File: src/rtl/anim_sequencer.sv
// Per-frame sprite controller: cel selection, bounced motion and shadowed host config.
// Every output register only loads on frame_start, so the datapath sees stable values all frame.
module anim_sequencer #(
   parameter int H_PIXELS = 640,
   parameter int V_PIXELS = 480,
   parameter int SPRITE_W = 272,
   parameter int SPRITE_H = 176,
   parameter int NUM_CELS = 2,
   parameter int STEP_X   = 2,
   parameter int STEP_Y   = 1,
   localparam int CW      = (NUM_CELS > 1) ? $clog2(NUM_CELS) : 1
) (
   input  logic          clk,
   input  logic          rst_n,
   input  logic          frame_start,
   input  logic          run,
   input  logic          step_req,
   output logic          step_ack,
   input  logic          cfg_valid,
   output logic          cfg_ready,
   input  logic [1:0]    cfg_addr,
   input  logic [9:0]    cfg_data,
   output logic [CW-1:0] cel_index,
   output logic [9:0]    sprite_left,
   output logic [9:0]    sprite_top,
   output logic          dir_x,
   output logic          dir_y
);
   localparam logic [10:0] MAX_X  = 11'(H_PIXELS - SPRITE_W);
   localparam logic [10:0] MAX_Y  = 11'(V_PIXELS - SPRITE_H);
   localparam logic [10:0] STEP_X11 = 11'(STEP_X);
   localparam logic [10:0] STEP_Y11 = 11'(STEP_Y);

   typedef enum logic [1:0] {PAUSED, RUNNING, STEPPING} state_t;

   state_t          state_q, state_d;
   logic [CW-1:0]   cel_q, cel_d;
   logic [9:0]      left_q, left_d, top_q, top_d;
   logic            dir_x_q, dir_x_d, dir_y_q, dir_y_d;
   logic            step_ack_q, step_ack_d;
   logic [5:0]      period_q, period_d, pcnt_q, pcnt_d;
   logic [3:0][9:0] shd_q, shd_d;
   logic [3:0]      pend_q, pend_d;
   logic            tick;
   logic [10:0]     mv_x, mv_y;

   // Returns {new_dir, new_pos}; 11-bit arithmetic so pos+step never wraps.
   function automatic logic [10:0] move(input logic [9:0] pos, input logic dir,
                                        input logic [10:0] step, input logic [10:0] lim);
      logic [10:0] nx;
      nx = {1'b0, pos} + step;
      if (dir) begin
         if (nx >= lim) move = {1'b0, lim[9:0]};
         else           move = {1'b1, nx[9:0]};
      end else if ({1'b0, pos} <= step) begin
         move = {1'b1, 10'd0};
      end else begin
         move = {1'b0, pos - step[9:0]};
      end
   endfunction

   function automatic logic [9:0] clamp(input logic [9:0] v, input logic [10:0] lim);
      clamp = ({1'b0, v} > lim) ? lim[9:0] : v;
   endfunction

   assign cfg_ready = !frame_start;
   assign tick      = frame_start && (state_q != PAUSED);

   always_comb begin
      state_d    = state_q;
      cel_d      = cel_q;
      left_d     = left_q;
      top_d      = top_q;
      dir_x_d    = dir_x_q;
      dir_y_d    = dir_y_q;
      step_ack_d = 1'b0;
      period_d   = period_q;
      pcnt_d     = pcnt_q;
      shd_d      = shd_q;
      pend_d     = pend_q;
      mv_x       = '0;
      mv_y       = '0;

      case (state_q)
         PAUSED:   if (run) state_d = RUNNING;
                   else if (step_req) state_d = STEPPING;
         RUNNING:  if (!run) state_d = PAUSED;
         STEPPING: if (run) state_d = RUNNING;
                   else if (frame_start) begin
                      state_d    = PAUSED;
                      step_ack_d = 1'b1;
                   end
         default:  state_d = PAUSED;
      endcase

      // cfg_ready excludes frame_start, so a write never races the apply below.
      if (cfg_valid && cfg_ready) begin
         shd_d[cfg_addr]  = cfg_data;
         pend_d[cfg_addr] = 1'b1;
      end

      if (frame_start) begin
         pend_d = '0;
         if (pend_q[3]) begin
            dir_x_d = shd_q[3][0];
            dir_y_d = shd_q[3][1];
         end
         if (pend_q[2]) begin
            period_d = (shd_q[2][5:0] == 6'd0) ? 6'd1 : shd_q[2][5:0];
            pcnt_d   = '0;
         end else if (tick) begin
            if (pcnt_q == period_q - 6'd1) begin
               pcnt_d = '0;
               cel_d  = (cel_q == CW'(NUM_CELS - 1)) ? '0 : cel_q + CW'(1);
            end else begin
               pcnt_d = pcnt_q + 6'd1;
            end
         end
         mv_x = move(left_q, dir_x_d, STEP_X11, MAX_X);
         mv_y = move(top_q, dir_y_d, STEP_Y11, MAX_Y);
         if (pend_q[0]) left_d = clamp(shd_q[0], MAX_X);
         else if (tick) {dir_x_d, left_d} = mv_x;
         if (pend_q[1]) top_d = clamp(shd_q[1], MAX_Y);
         else if (tick) {dir_y_d, top_d} = mv_y;
      end
   end

   always_ff @(posedge clk) begin
      if (!rst_n) begin
         state_q    <= PAUSED;
         cel_q      <= '0;
         left_q     <= '0;
         top_q      <= '0;
         dir_x_q    <= 1'b1;
         dir_y_q    <= 1'b1;
         step_ack_q <= 1'b0;
         period_q   <= 6'd16;
         pcnt_q     <= '0;
         shd_q      <= '0;
         pend_q     <= '0;
      end else begin
         state_q    <= state_d;
         cel_q      <= cel_d;
         left_q     <= left_d;
         top_q      <= top_d;
         dir_x_q    <= dir_x_d;
         dir_y_q    <= dir_y_d;
         step_ack_q <= step_ack_d;
         period_q   <= period_d;
         pcnt_q     <= pcnt_d;
         shd_q      <= shd_d;
         pend_q     <= pend_d;
      end
   end

   assign step_ack    = step_ack_q;
   assign cel_index   = cel_q;
   assign sprite_left = left_q;
   assign sprite_top  = top_q;
   assign dir_x       = dir_x_q;
   assign dir_y       = dir_y_q;
endmodule

File: config.mk
export PLATFORM = ihp-sg13g2
export DESIGN_NAME = anim_sequencer
export DESIGN_NICKNAME = d
export VERILOG_FILES = /design/src/rtl/anim_sequencer.sv
export SDC_FILE = /design/constraint.sdc
export NUM_CORES = 1
export LEC_CHECK = 0
export CAP_MARGIN = 20
export CORE_MARGIN = 20
export CORE_UTILIZATION = 40
export DETAILED_ROUTE_END_ITERATION = 10
export DONT_BUFFER_PORTS = 1
export PLACE_DENSITY_LB_ADDON = 0.15
export SLEW_MARGIN = 0
export SYNTH_ARGS = -nofsm -noshare
export SYNTH_HDL_FRONTEND = slang
export SYNTH_SLANG_ARGS = --single-unit
export TNS_END_PERCENT = 1
File: constraint.sdc
create_clock -name clk -period 1.4 [get_ports clk]
set_input_delay 0.14 -clock clk [delete_from_list [all_inputs] [get_ports clk]]
set_output_delay 0.14 -clock clk [all_outputs]
set_load 0.005 [all_outputs]
==> impl_results.md, run 1 <==
* Fillers at 1166
* HPWL Detailed at roughly 13000 um
* Vias/cell at 6.087
* Final setup violating endpoints at 0
* CORE AREA at 0.01933 mm^2
* Slew HR at 0.8457
* GPL Wtd Cong at 0.5170
* Count of final max-slew check failures at 0
* Clk slew on worst S/H paths at 0.03 ns
* Via count at 4042
* Post-Synthesis Cells at about 530
* Slew @ Worst Pin at slightly below 0.4 ns
* Num Clock Sinks at 70
* Starting DRT DRC Count at 227
* Drt pass-1 iters at 4
* DRC viols at 0
* CTS root buf: buf_8
* H-tree depth at 4
* Metal2 wire length at 8693 um
* Dominant synthesized flop cell: dfrbpq_1
* HP Class: in2reg
* NumNets Final at 674
* Cell Rows at 36
* Critical Path Start Type: flop
* MaxCap Viol Count at 0
* Final Power at 5.517 mW
* Vias in the first global route at roughly 4000
* Status: finished with violations
* Layout area overhead at 17.04%
* Die Ht at 182.4 um
* I/O Buffers at 0
* Metal3 wire length at roughly 8000 um
* Crit path time final at 1.297 ns
* Pwr per Cell Area at slightly below 600 mW/mm^2
* RSZ-0062 raised after global routing: yes
* Wire per inst at 25.81 um
* Post-route ant nets at 0
* Number of antenna violations at the first check in global routing at 0
* Drt total wl at roughly 17000 um
* Post-Syn Area at about 0.0081 mm^2
* GR Overflow Total at 0
* Number of well taps at 0
* Layout Skew at roughly 0.0037 ns
* Share of layout cells above drive strength 1 at 0.05873
* Skew-Pair Late Insertion Delay at 0.29 ns
* CTS tree: done
* Critical path capture point type: flop
* Pin count of the biggest net entering global routing at 17
* WS Path Type: reg2reg
* Total CTS buffers at 17
* # diodes at 0
* CP Data Arrival Time at 1.45 ns
* Leakage at 657.4 nW
* Violated checks: max-fanout violations
* Largest fanout on the critical path at 6
* Wire length of the first global-routing pass at about 27000 um
* Library cells used by synthesis at 37
* Mean Syn Cell Area at 15.19 um^2
* All-Layer GR Usage at 0.07028
* Worst hold slack at 0.01806 ns
* Sequential area share after synthesis at 0.4227
* Commonest non-fill, non-tap cells in the layout: dfrbpq_1, tiehi, nand2_1
* Final core occ at 0.4911
* Peak supply drop at around 0.044 V
* Fin crit share at 0.9261
* Yosys warns at 1
* I/O pin count at 43
* Die ar. at 0.03327 mm^2
* Metal4 wire length at 640 um
* Max Fclk at just under 800 MHz
* Die W at 182.4 um
* CP required at 1.55 ns
* Hold Fails Final Rpt at 0
* Max-fanout violation count at 1
* Synth Register Bits at 70
* Clock Tree Buf Depth at 2
* Initial Util at 0.4196
registers in the layout, summed over array words and instances (netlist names), 2 cells and up:
name and count:
shd_q 28, sprite_left 10, sprite_top 10, pcnt_q 6, period_q 6, pend_q 4
state_q 2
through the flow:
step | cell area [um^2] | setup WS, ns | instances | TNS [ns]
after floorplan | 8613 | 0.1898 | 603 | 0
after global placement | 8366 | 0.1260 | 616 | 0
after detailed placement | 8366 | 0.1111 | 616 | 0
after CTS | 9448 | 0.09924 | 660 | 0
after global routing | 9495 | -0.002893 | 664 | -0.002893
final | 9495 | 0.1034 | 664 | 0
cells by family (layout without fill, tap and decap cells):
logic type | count (synthesis) | after routing | synth area share
xor gates and xnor gates | 18 | 18 | 0.03221
other | 1 | 70 | 0.0008947
and+or+nand+nor | 247 | 247 | 0.2747
DFF | 70 | 70 | 0.4227
buffers and inverters | 65 | 126 | 0.09819
muxes | 4 | 4 | 0.008947
AOI/OAI and AO/OA | 129 | 129 | 0.1623
final cells by class:
| class | instances | area, um^2 | share of cell area |
|---|---|---|---|
| multi-input combinational | 398 | 3879 | 0.4086 |
| sequential | 70 | 3429 | 0.3612 |
| clock buffer | 17 | 749.3 | 0.07892 |
| timing repair buffer | 75 | 742.1 | 0.07816 |
| tie | 70 | 508.0 | 0.05351 |
| inverter | 24 | 132.5 | 0.01395 |
| clock inverter | 10 | 54.43 | 0.005733 |
layer usage:
layer,global-route usage,part of all wire
Metal5,0,0.00029
Metal4,0.002560,0.037
Metal2,0.1680,0.51
Metal3,0.1166,0.46
worst max-delay path, stage by stage (launching register included):
cell and delay (ns):
dfrbpq_1 0.22, nor2_1 0.14, a21oi_1 0.19, nand2_1 0.22
a221oi_1 0.18, a22oi_1 0.09, o21ai_1 0.11
what timing repair did:
| action | 4_1_cts | 5_1_grt |
|---|---|---|
| resized for setup | 0 | 1 |
| endpoints found under the hold margin | 47 | 0 |
| setup buffers | 0 | 2 |
| endpoints found under the setup margin | 0 | 4 |
| hold buffers | 17 | 0 |
power breakdown:
group	total [mW]	switching, mW	internal [mW]
Clock	2.44	0.715	1.73
Sequential	2.77	0.0240	2.74
Combinational	0.309	0.188	0.120
path summary, 6_finish.rpt:
kind              startpoint             end  slack [ns]  cells past startpoint
setup / recovery  state_q[1]   sprite_top[4]        0.10                      6
hold / removal         rst_n  sprite_left[8]        0.02                      2
setup reg to reg  state_q[1]   sprite_top[4]        0.10                      6
hold reg to reg   state_q[0]      state_q[0]        0.30                      1
synth_stat cells, types with 8 or more instances:
cell type,number,area [um^2]
buf_2,9,81.65
o21ai_1,35,317.5
nand2_1,68,493.5
buf_1,12,87.09
xnor2_1,10,145.2
nand3_1,25,226.8
nor3_1,17,154.2
buf_8,9,212.3
inv_1,23,125.2
a22oi_1,9,97.64
nor4_1,12,130.6
nor2_1,45,326.6
nand2b_1,30,272.2
xor2_1,8,116.1
dfrbpq_1,70,3429
a221oi_1,17,246.8
and2_1,8,72.58
a21oi_1,59,535.2
nor2b_1,8,72.58
Note: power is estimated with default switching activity, not from simulation.
==> run 2: changes to the inputs <==
--- a/config.mk
+++ b/config.mk
@@ -8,9 +8,9 @@
 export CAP_MARGIN = 20
 export CORE_MARGIN = 20
 export CORE_UTILIZATION = 40
+export CTS_CLUSTER_SIZE = 4
 export DETAILED_ROUTE_END_ITERATION = 10
 export DONT_BUFFER_PORTS = 1
-export PLACE_DENSITY_LB_ADDON = 0.15
 export SLEW_MARGIN = 0
 export SYNTH_ARGS = -nofsm -noshare
 export SYNTH_HDL_FRONTEND = slang
==> run 2 against run 1 <==
The run still ends with max-fanout violations unresolved. Highest routed layer unchanged. Non-clock buffer count decreased by 6. Count of clock-buffer cells in the layout unchanged. Combinational power about the same. Die area unchanged. Core utilization decreased by 0.37 points. Wire length decreased by 2.0%. Register-to-register slack about the same. Maximum frequency decreased by 0.58%.
==> impl_results.md, run 2 (synthesis gave the netlist of run 1 again) <==
* Number of antenna violations at the first check in global routing at 0 (unchanged)
* Skew-Pair Late Insertion Delay at 0.29 ns (about the same)
* Setup crit start: sprite_left[3]
* Count of final max-slew check failures at 0 (unchanged)
* Leakage at 657.3 nW (about the same)
* Peak supply drop at 0.009901 V (-78%)
* GR peak layer: Metal2
* Switching Share at 0.1676 (-0.0004513)
* Slew HR at 0.8535 (+0.007748)
* Total CTS buffers at 17 (unchanged)
* NumNets Final at 668 (-0.89%)
* Register area at 0.003433 mm^2 (+0.11%)
* H-tree depth at 4 (unchanged)
* Max reg flops at 28 (unchanged)
* Die ar. at 0.03327 mm^2 (unchanged)
* Crit path to: sprite_left[6]
* I/O pin count at 43 (unchanged)
* RSZ-0062 raised after global routing: yes
* Hold Fails Final Rpt at 0 (unchanged)
* GR Overflow Total at 0 (unchanged)
* Pin count of the biggest net entering global routing at 17 (unchanged)
* Starting DRT DRC Count at 224 (-1.3%)
* Violated checks: max-fanout violations
* Critical path capture point type: flop
* Layout Skew at 0.006221 ns (+0.002570 ns)
* Final setup violating endpoints at 0 (unchanged)
* FF-to-FF Start: sprite_left[3]
* Commonest non-fill, non-tap cell in the layout: tiehi
* Vias in the first global route at 3915 (-2.6%)
* Vias/cell at 6.138 (+0.84%)
* Max Fclk at 766.8 MHz (-0.58%)
* CORE AREA at 0.01933 mm^2 (unchanged)
* Fin crit share at 0.9315 (+0.005395)
* Cell Rows at 36 (unchanged)
* Net Switching at 0.9241 mW (-0.34%)
* Area of the multi-input gates at 0.003890 mm^2 (+0.28%)
* Metal3 wire length at 7145 um (-8.4%)
* Wire per inst at 25.52 um (-1.1%)
* Finished Cell Area at 0.009424 mm^2 (-0.75%)
* Slew @ Worst Pin at 0.3674 ns (-0.01943 ns)
* Proportion of power drawn by combinational gates at 0.056 (about the same)
* Die W at 182.4 um (unchanged)
* Final core occ at 0.4874 (-0.003660)
* GPL Wtd Cong at 0.5120 (-0.97%)
* GRT Metal2 Usage at 0.1746 (+0.006601)
* HP Class: in2reg
* Max-fanout violation count at 1 (unchanged)
* GRT Metal3 Usage at 0.1061 (-0.01046)
* WS Path Type: reg2reg
* DRC viols at 0 (unchanged)
* Clk slew on worst S/H paths at 0.03 ns (about the same)
* CTS tree: done
* CP required at 1.58 ns (+0.03 ns)
* Int Pwr at 4.588 mW (about the same)
* CTS root buf: buf_8
* Die Ht at 182.4 um (unchanged)
* All-Layer GR Usage at 0.06837 (-0.001910)
* # diodes at 0 (unchanged)
* Commonest non-fill, non-tap cells in the layout: tiehi, dfrbpq_1, nand2_1
* Placed cell count at 613 (-0.49%)
* Placement Cell Area at 0.008326 mm^2 (-0.48%)
* Number of well taps at 0 (unchanged)
* Drt total wl at 16790 um (-2.0%)
* Clock power share at 0.442 (about the same)
* Drt pass-1 iters at 4 (unchanged)
* Metal4 wire length at 706 um (+10%)
* Layout area overhead at 16.17%
* Num Clock Sinks at 70 (unchanged)
* Layout Cells excl Fill at 658 (-0.90%)
* Status: finished with violations
* HPWL Detailed at 12420 um (-3.8%)
* Largest fanout on the critical path at 6 (unchanged)
* Fillers at 1184 (+1.5%)
* Share of layout cells above drive strength 1 at 0.06687 (+0.008134)
* MaxCap Viol Count at 0 (unchanged)
* CP Data Arrival Time at 1.48 ns (+0.03 ns)
* Clock Tree Buf Depth at 2 (unchanged)
* Via count at 4039 (-0.074%)
* Metal2 wire length at 8898 um (+2.4%)
* Reg2reg setup slack at 0.1 ns (about the same)
* Pwr per Cell Area at 585.0 mW/mm^2 (+0.68%)
* Hold Path Origin: frame_start
* Initial Util at 0.4196 (unchanged)
* GR Metal4 Demand/Resource at 0.0008083 (-0.001751)
* Wire length of the first global-routing pass at 26070 um (-3.2%)
* Critical Path Start Type: flop
* Share of power burned in registers at 0.501 (about the same)
* R2r worst-path depth at 7 (+1)
* Post-route ant nets at 0 (unchanged)
* I/O Buffers at 0 (unchanged)
* Crit path time final at 1.304 ns (+0.007553 ns)
* Worst r2r dst: sprite_left[6]
* Biggest register: shd_q
[run 2: how the worst min path moves through the flow]
stage	end	slack, ns	cells after the start
2_1_floorplan	state_q[0]	0.22	2
3_5_place_dp	state_q[0]	0.23	2
4_1_cts	period_q[4]	0.003	2
6_report	period_q[4]	0.009	2
3_3_place_gp	state_q[0]	0.23	2
5_1_grt	period_q[4]	0.01	2
[run 2: repair_timing]
action | CTS | global route
gates resized for setup | 0 | 8
setup buffers | 0 | 1
endpoints found under the hold margin | 48 | 0
hold buffers | 15 | 0
setup endpoints to repair | 0 | 15
[run 2: area by class of cell]
cell class / count / share of cell area
sequential: 70 / 0.3643
inverter: 24 / 0.01405
multi-input combinational: 398 / 0.4128
tie: 70 / 0.05391
clock inverter: 10 / 0.005776
timing repair buffer: 69 / 0.06970
clock buffer: 17 / 0.07951
[run 2: per-stage QoR]
| step | worst slack (ns) | setup TNS (ns) | total power, mW | hold WS (ns) |
|---|---|---|---|---|
| 2_1_floorplan | 0.1898 | 0 | 3.010 | 0.2217 |
| 6_report | 0.09585 | 0 | 5.513 | 0.009368 |
| 3_5_place_dp | 0.03168 | 0 | 3.042 | 0.2294 |
| 3_3_place_gp | 0.1101 | 0 | 3.037 | 0.2271 |
| 4_1_cts | 0.01760 | 0 | 5.545 | 0.002799 |
| 5_1_grt | -0.02098 | -0.04958 | 5.680 | 0.01276 |
[run 2: power groups by stage]
stage / logic (mW) / registers, mW / clock network (mW)
3_3_place_gp: 0.251 / 2.79 / 0
2_1_floorplan: 0.232 / 2.78 / 0
4_1_cts: 0.296 / 2.76 / 2.49
5_1_grt: 0.347 / 2.77 / 2.57
6_report: 0.311 / 2.76 / 2.44
3_5_place_dp: 0.256 / 2.79 / 0
[run 2: worst max-delay path, cell delays in order (launching register included)]
cell and delay, ns:
dfrbpq_1 0.21, nand3_1 0.10, a221oi_1 0.14, nor4_2 0.32, buf_2 0.19, o21ai_1 0.06
o21ai_1 0.11, nand2_1 0.06
[run 2: routing by layer]
layer / vias up / share of wire
Metal5: - / 0.0024
Metal4: 2 / 0.042
Metal3: 121 / 0.43
Metal2: 1842 / 0.53
Metal1: 2074 / -
==> run 3: changes to the inputs <==
--- a/config.mk
+++ b/config.mk
@@ -11,6 +11,7 @@
 export CTS_CLUSTER_SIZE = 4
 export DETAILED_ROUTE_END_ITERATION = 10
 export DONT_BUFFER_PORTS = 1
+export REMOVE_ABC_BUFFERS = 1
 export SLEW_MARGIN = 0
 export SYNTH_ARGS = -nofsm -noshare
 export SYNTH_HDL_FRONTEND = slang
==> run 3 against run 2 <==
The run still ends with max-fanout violations unresolved. Count of clock-buffer cells in the layout stayed put. Sequential share of layout area is 0.12 points lower. Wire length is 2.3% lower. Largest cell class unchanged. Core utilization is 0.11 points higher. Clock skew is 0.0032 ns lower. Largest power group unchanged. Flip-flop and latch count stayed put. Clock power is 2% higher. Critical path depth stayed put. First-iteration DRC count is 11% lower. Die area stayed put. Non-clock buffer count is 4 higher.
==> impl_results.md, run 3 (synthesis gave the netlist of run 1 again) <==
* HPWL Detailed at 12380 um (-0.36%)
* Number of well taps at 0 (unchanged)
* Worst hold slack at 0.0007807 ns (-0.008588 ns)
* Metal3 wire length at 7282 um (+1.9%)
* GRT Metal3 Usage at 0.1062 (about the same)
* Count of final max-slew check failures at 0 (unchanged)
* Cell Rows at 36 (unchanged)
* Violated checks: max-fanout violations
* Metal4 wire length at 733 um (+3.8%)
* GR peak layer: Metal2
* CORE AREA at 0.01933 mm^2 (unchanged)
* All-Layer GR Usage at 0.06767 (-0.0007052)
* HP Class: in2reg
* Biggest register: shd_q
* CTS root buf: buf_8
* Number of antenna violations at the first check in global routing at 0 (unchanged)
* NumNets Final at 672 (+0.60%)
* Slew HR at 0.8700 (+0.01655)
* Hold Fails Final Rpt at 0 (unchanged)
* Status: finished with violations
* Fillers at 1164 (-1.7%)
* Worst path bufs/invs at 1 (unchanged)
* Final core occ at 0.4886 (+0.001126)
* CP peak stage delay at 0.21 ns (-0.11 ns)
* TNS Setup at 0 ns (unchanged)
* Commonest non-fill, non-tap cells in the layout: dfrbpq_1, tiehi, nand2_1
* Crit-path most repeated cell: a21oi_1
* Critical Path Start Type: flop
* Critical path capture point type: flop
* Layout Cells excl Fill at 662 (+0.61%)
* Wire length of the first global-routing pass at 25830 um (-0.91%)
* Starting DRT DRC Count at 199 (-11%)
* GR Metal4 Demand/Resource at 0.001212 (+0.0004041)
* CP Data Arrival Time at 1.47 ns (about the same)
* I/O pin count at 43 (unchanged)
* Vias in the first global route at 3911 (-0.10%)
* Layout Skew at 0.003028 ns (-0.003193 ns)
* Crit path time final at 1.317 ns (+0.01272 ns)
* Wire per inst at 24.78 um (-2.9%)
* Slew @ Worst Pin at 0.3259 ns (-0.04150 ns)
* Max-fanout violation count at 1 (unchanged)
* Post-route ant nets at 0 (unchanged)
* Die Ht at 182.4 um (unchanged)
* Num Clock Sinks at 70 (unchanged)
* MaxCap Viol Count at 0 (unchanged)
* DRC viols at 0 (unchanged)
* Clk slew on worst S/H paths at 0.03 ns (about the same)
* GRT Metal2 Usage at 0.1708 (-0.003772)
* Share of layout cells above drive strength 1 at 0.04985 (-0.01702)
* RSZ-0062 raised after global routing: yes
* Drt pass-1 iters at 4 (unchanged)
* Layout area overhead at 16.44%
* Max reg flops at 28 (unchanged)
* Skew-Pair Late Insertion Delay at 0.29 ns (about the same)
* Slowest-stage cell, CP: nor4_2
* Max Fclk at 759.4 MHz (-0.97%)
* Placed cell count at 615 (+0.33%)
* I/O Buffers at 0 (unchanged)
* Post-CTS sizing at 0 (unchanged)
* GR Overflow Total at 0 (unchanged)
* Metal2 wire length at 8373 um (-5.9%)
* Largest fanout on the critical path at 8 (+2)
* H-tree depth at 4 (unchanged)
* Leakage at 659.9 nW (+0.39%)
* CP top delay family: simple AND/OR/NAND/NOR gates
* Die W at 182.4 um (unchanged)
* Vias/cell at 6.008 (-2.1%)
* # diodes at 0 (unchanged)
* Via count at 3977 (-1.5%)
* CP required at 1.55 ns (-0.03 ns)
* Initial Util at 0.4196 (unchanged)
* GPL Wtd Cong at 0.5139 (+0.37%)
* Pwr per Cell Area at 587.4 mW/mm^2 (+0.42%)
* Final setup violating endpoints at 0 (unchanged)
* Critical path, cell by cell: buf_2, nor4_2, nor2b_1, a21oi_1, a22oi_1, a21oi_1, nor3_1
* Peak supply drop at 0.005015 V (-49%)
* Pin count of the biggest net entering global routing at 17 (unchanged)
* Final Power at 5.549 mW (+0.65%)
* Drt total wl at 16410 um (-2.3%)
* WS Path Type: reg2reg
* Total CTS buffers at 17 (unchanged)
* Die ar. at 0.03327 mm^2 (unchanged)
* CTS tree: done
* Fin crit share at 0.9406 (+0.009085)
* Clock Tree Buf Depth at 2 (unchanged)
run 3: cell count changes in the layout (fill, tap and decap cells not counted):
| cell | delta |
|---|---|
| buf_2 | -6 |
| a21oi_2 | -1 |
| a21oi_1 | +1 |
| and2_2 | -1 |
| buf_1 | +8 |
| nand2_1 | +1 |
| dlygate4sd3_1 | +2 |
| dfrbpq_1 | +2 |
| and2_1 | +1 |
| nand2_2 | -1 |
| dfrbpq_2 | -2 |
run 3: worst reg2reg max path, stage by stage (launching register included):
cell      delay [ns]
dfrbpq_1        0.17
buf_2           0.13
nor4_2          0.21
nor2b_1         0.21
a21oi_1         0.13
a22oi_1         0.12
a21oi_1         0.09
nor3_1          0.12
run 3: worst paths after layout:
kind / from / to / slack [ns] / cells after the start
setup / recovery: sprite_left[2] / sprite_left[5] / 0.08 / 7
hold reg to reg: state_q[0] / state_q[0] / 0.30 / 1
hold / removal: rst_n / sprite_top[8] / 0.0008 / 2
setup reg to reg: sprite_left[2] / sprite_left[5] / 0.08 / 7
run 3: area by class of cell:
type / count / area (um^2) / area share
Sequential cell: 70 / 3429 / 0.3630
Clock inverter: 10 / 54.43 / 0.005763
Tie cell: 70 / 508.0 / 0.05378
Timing Repair Buffer: 73 / 693.1 / 0.07338
Inverter: 24 / 132.5 / 0.01402
Multi-Input combinational cell: 398 / 3879 / 0.4107
Clock buffer: 17 / 749.3 / 0.07933
run 3: routing by layer:
| metal | part of all wire | vias up |
|---|---|---|
| Metal1 | - | 2090 |
| Metal3 | 0.44 | 111 |
| Metal4 | 0.045 | 2 |
| Metal2 | 0.51 | 1774 |
| Metal5 | 0.00098 | - |
run 3: per-stage QoR:
stage,worst slack [ns],instance area [um^2]
after floorplan,0.1911,7949
after global placement,0.05493,8335
after detailed placement,0.07314,8335
after CTS,0.04741,9417
after global routing,-0.03326,9446
final,0.08313,9446
run 3: where the power goes:
part	internal (mW)	switching, mW
logic	0.119	0.187
clock network	1.73	0.749
registers	2.74	0.0227
total	4.59	0.959
run 3: what timing repair did:
item,CTS,global route
setup endpoints to repair,0,7
endpoints found under the hold margin,46,0
hold buffers,17,0
setup buffers,0,2
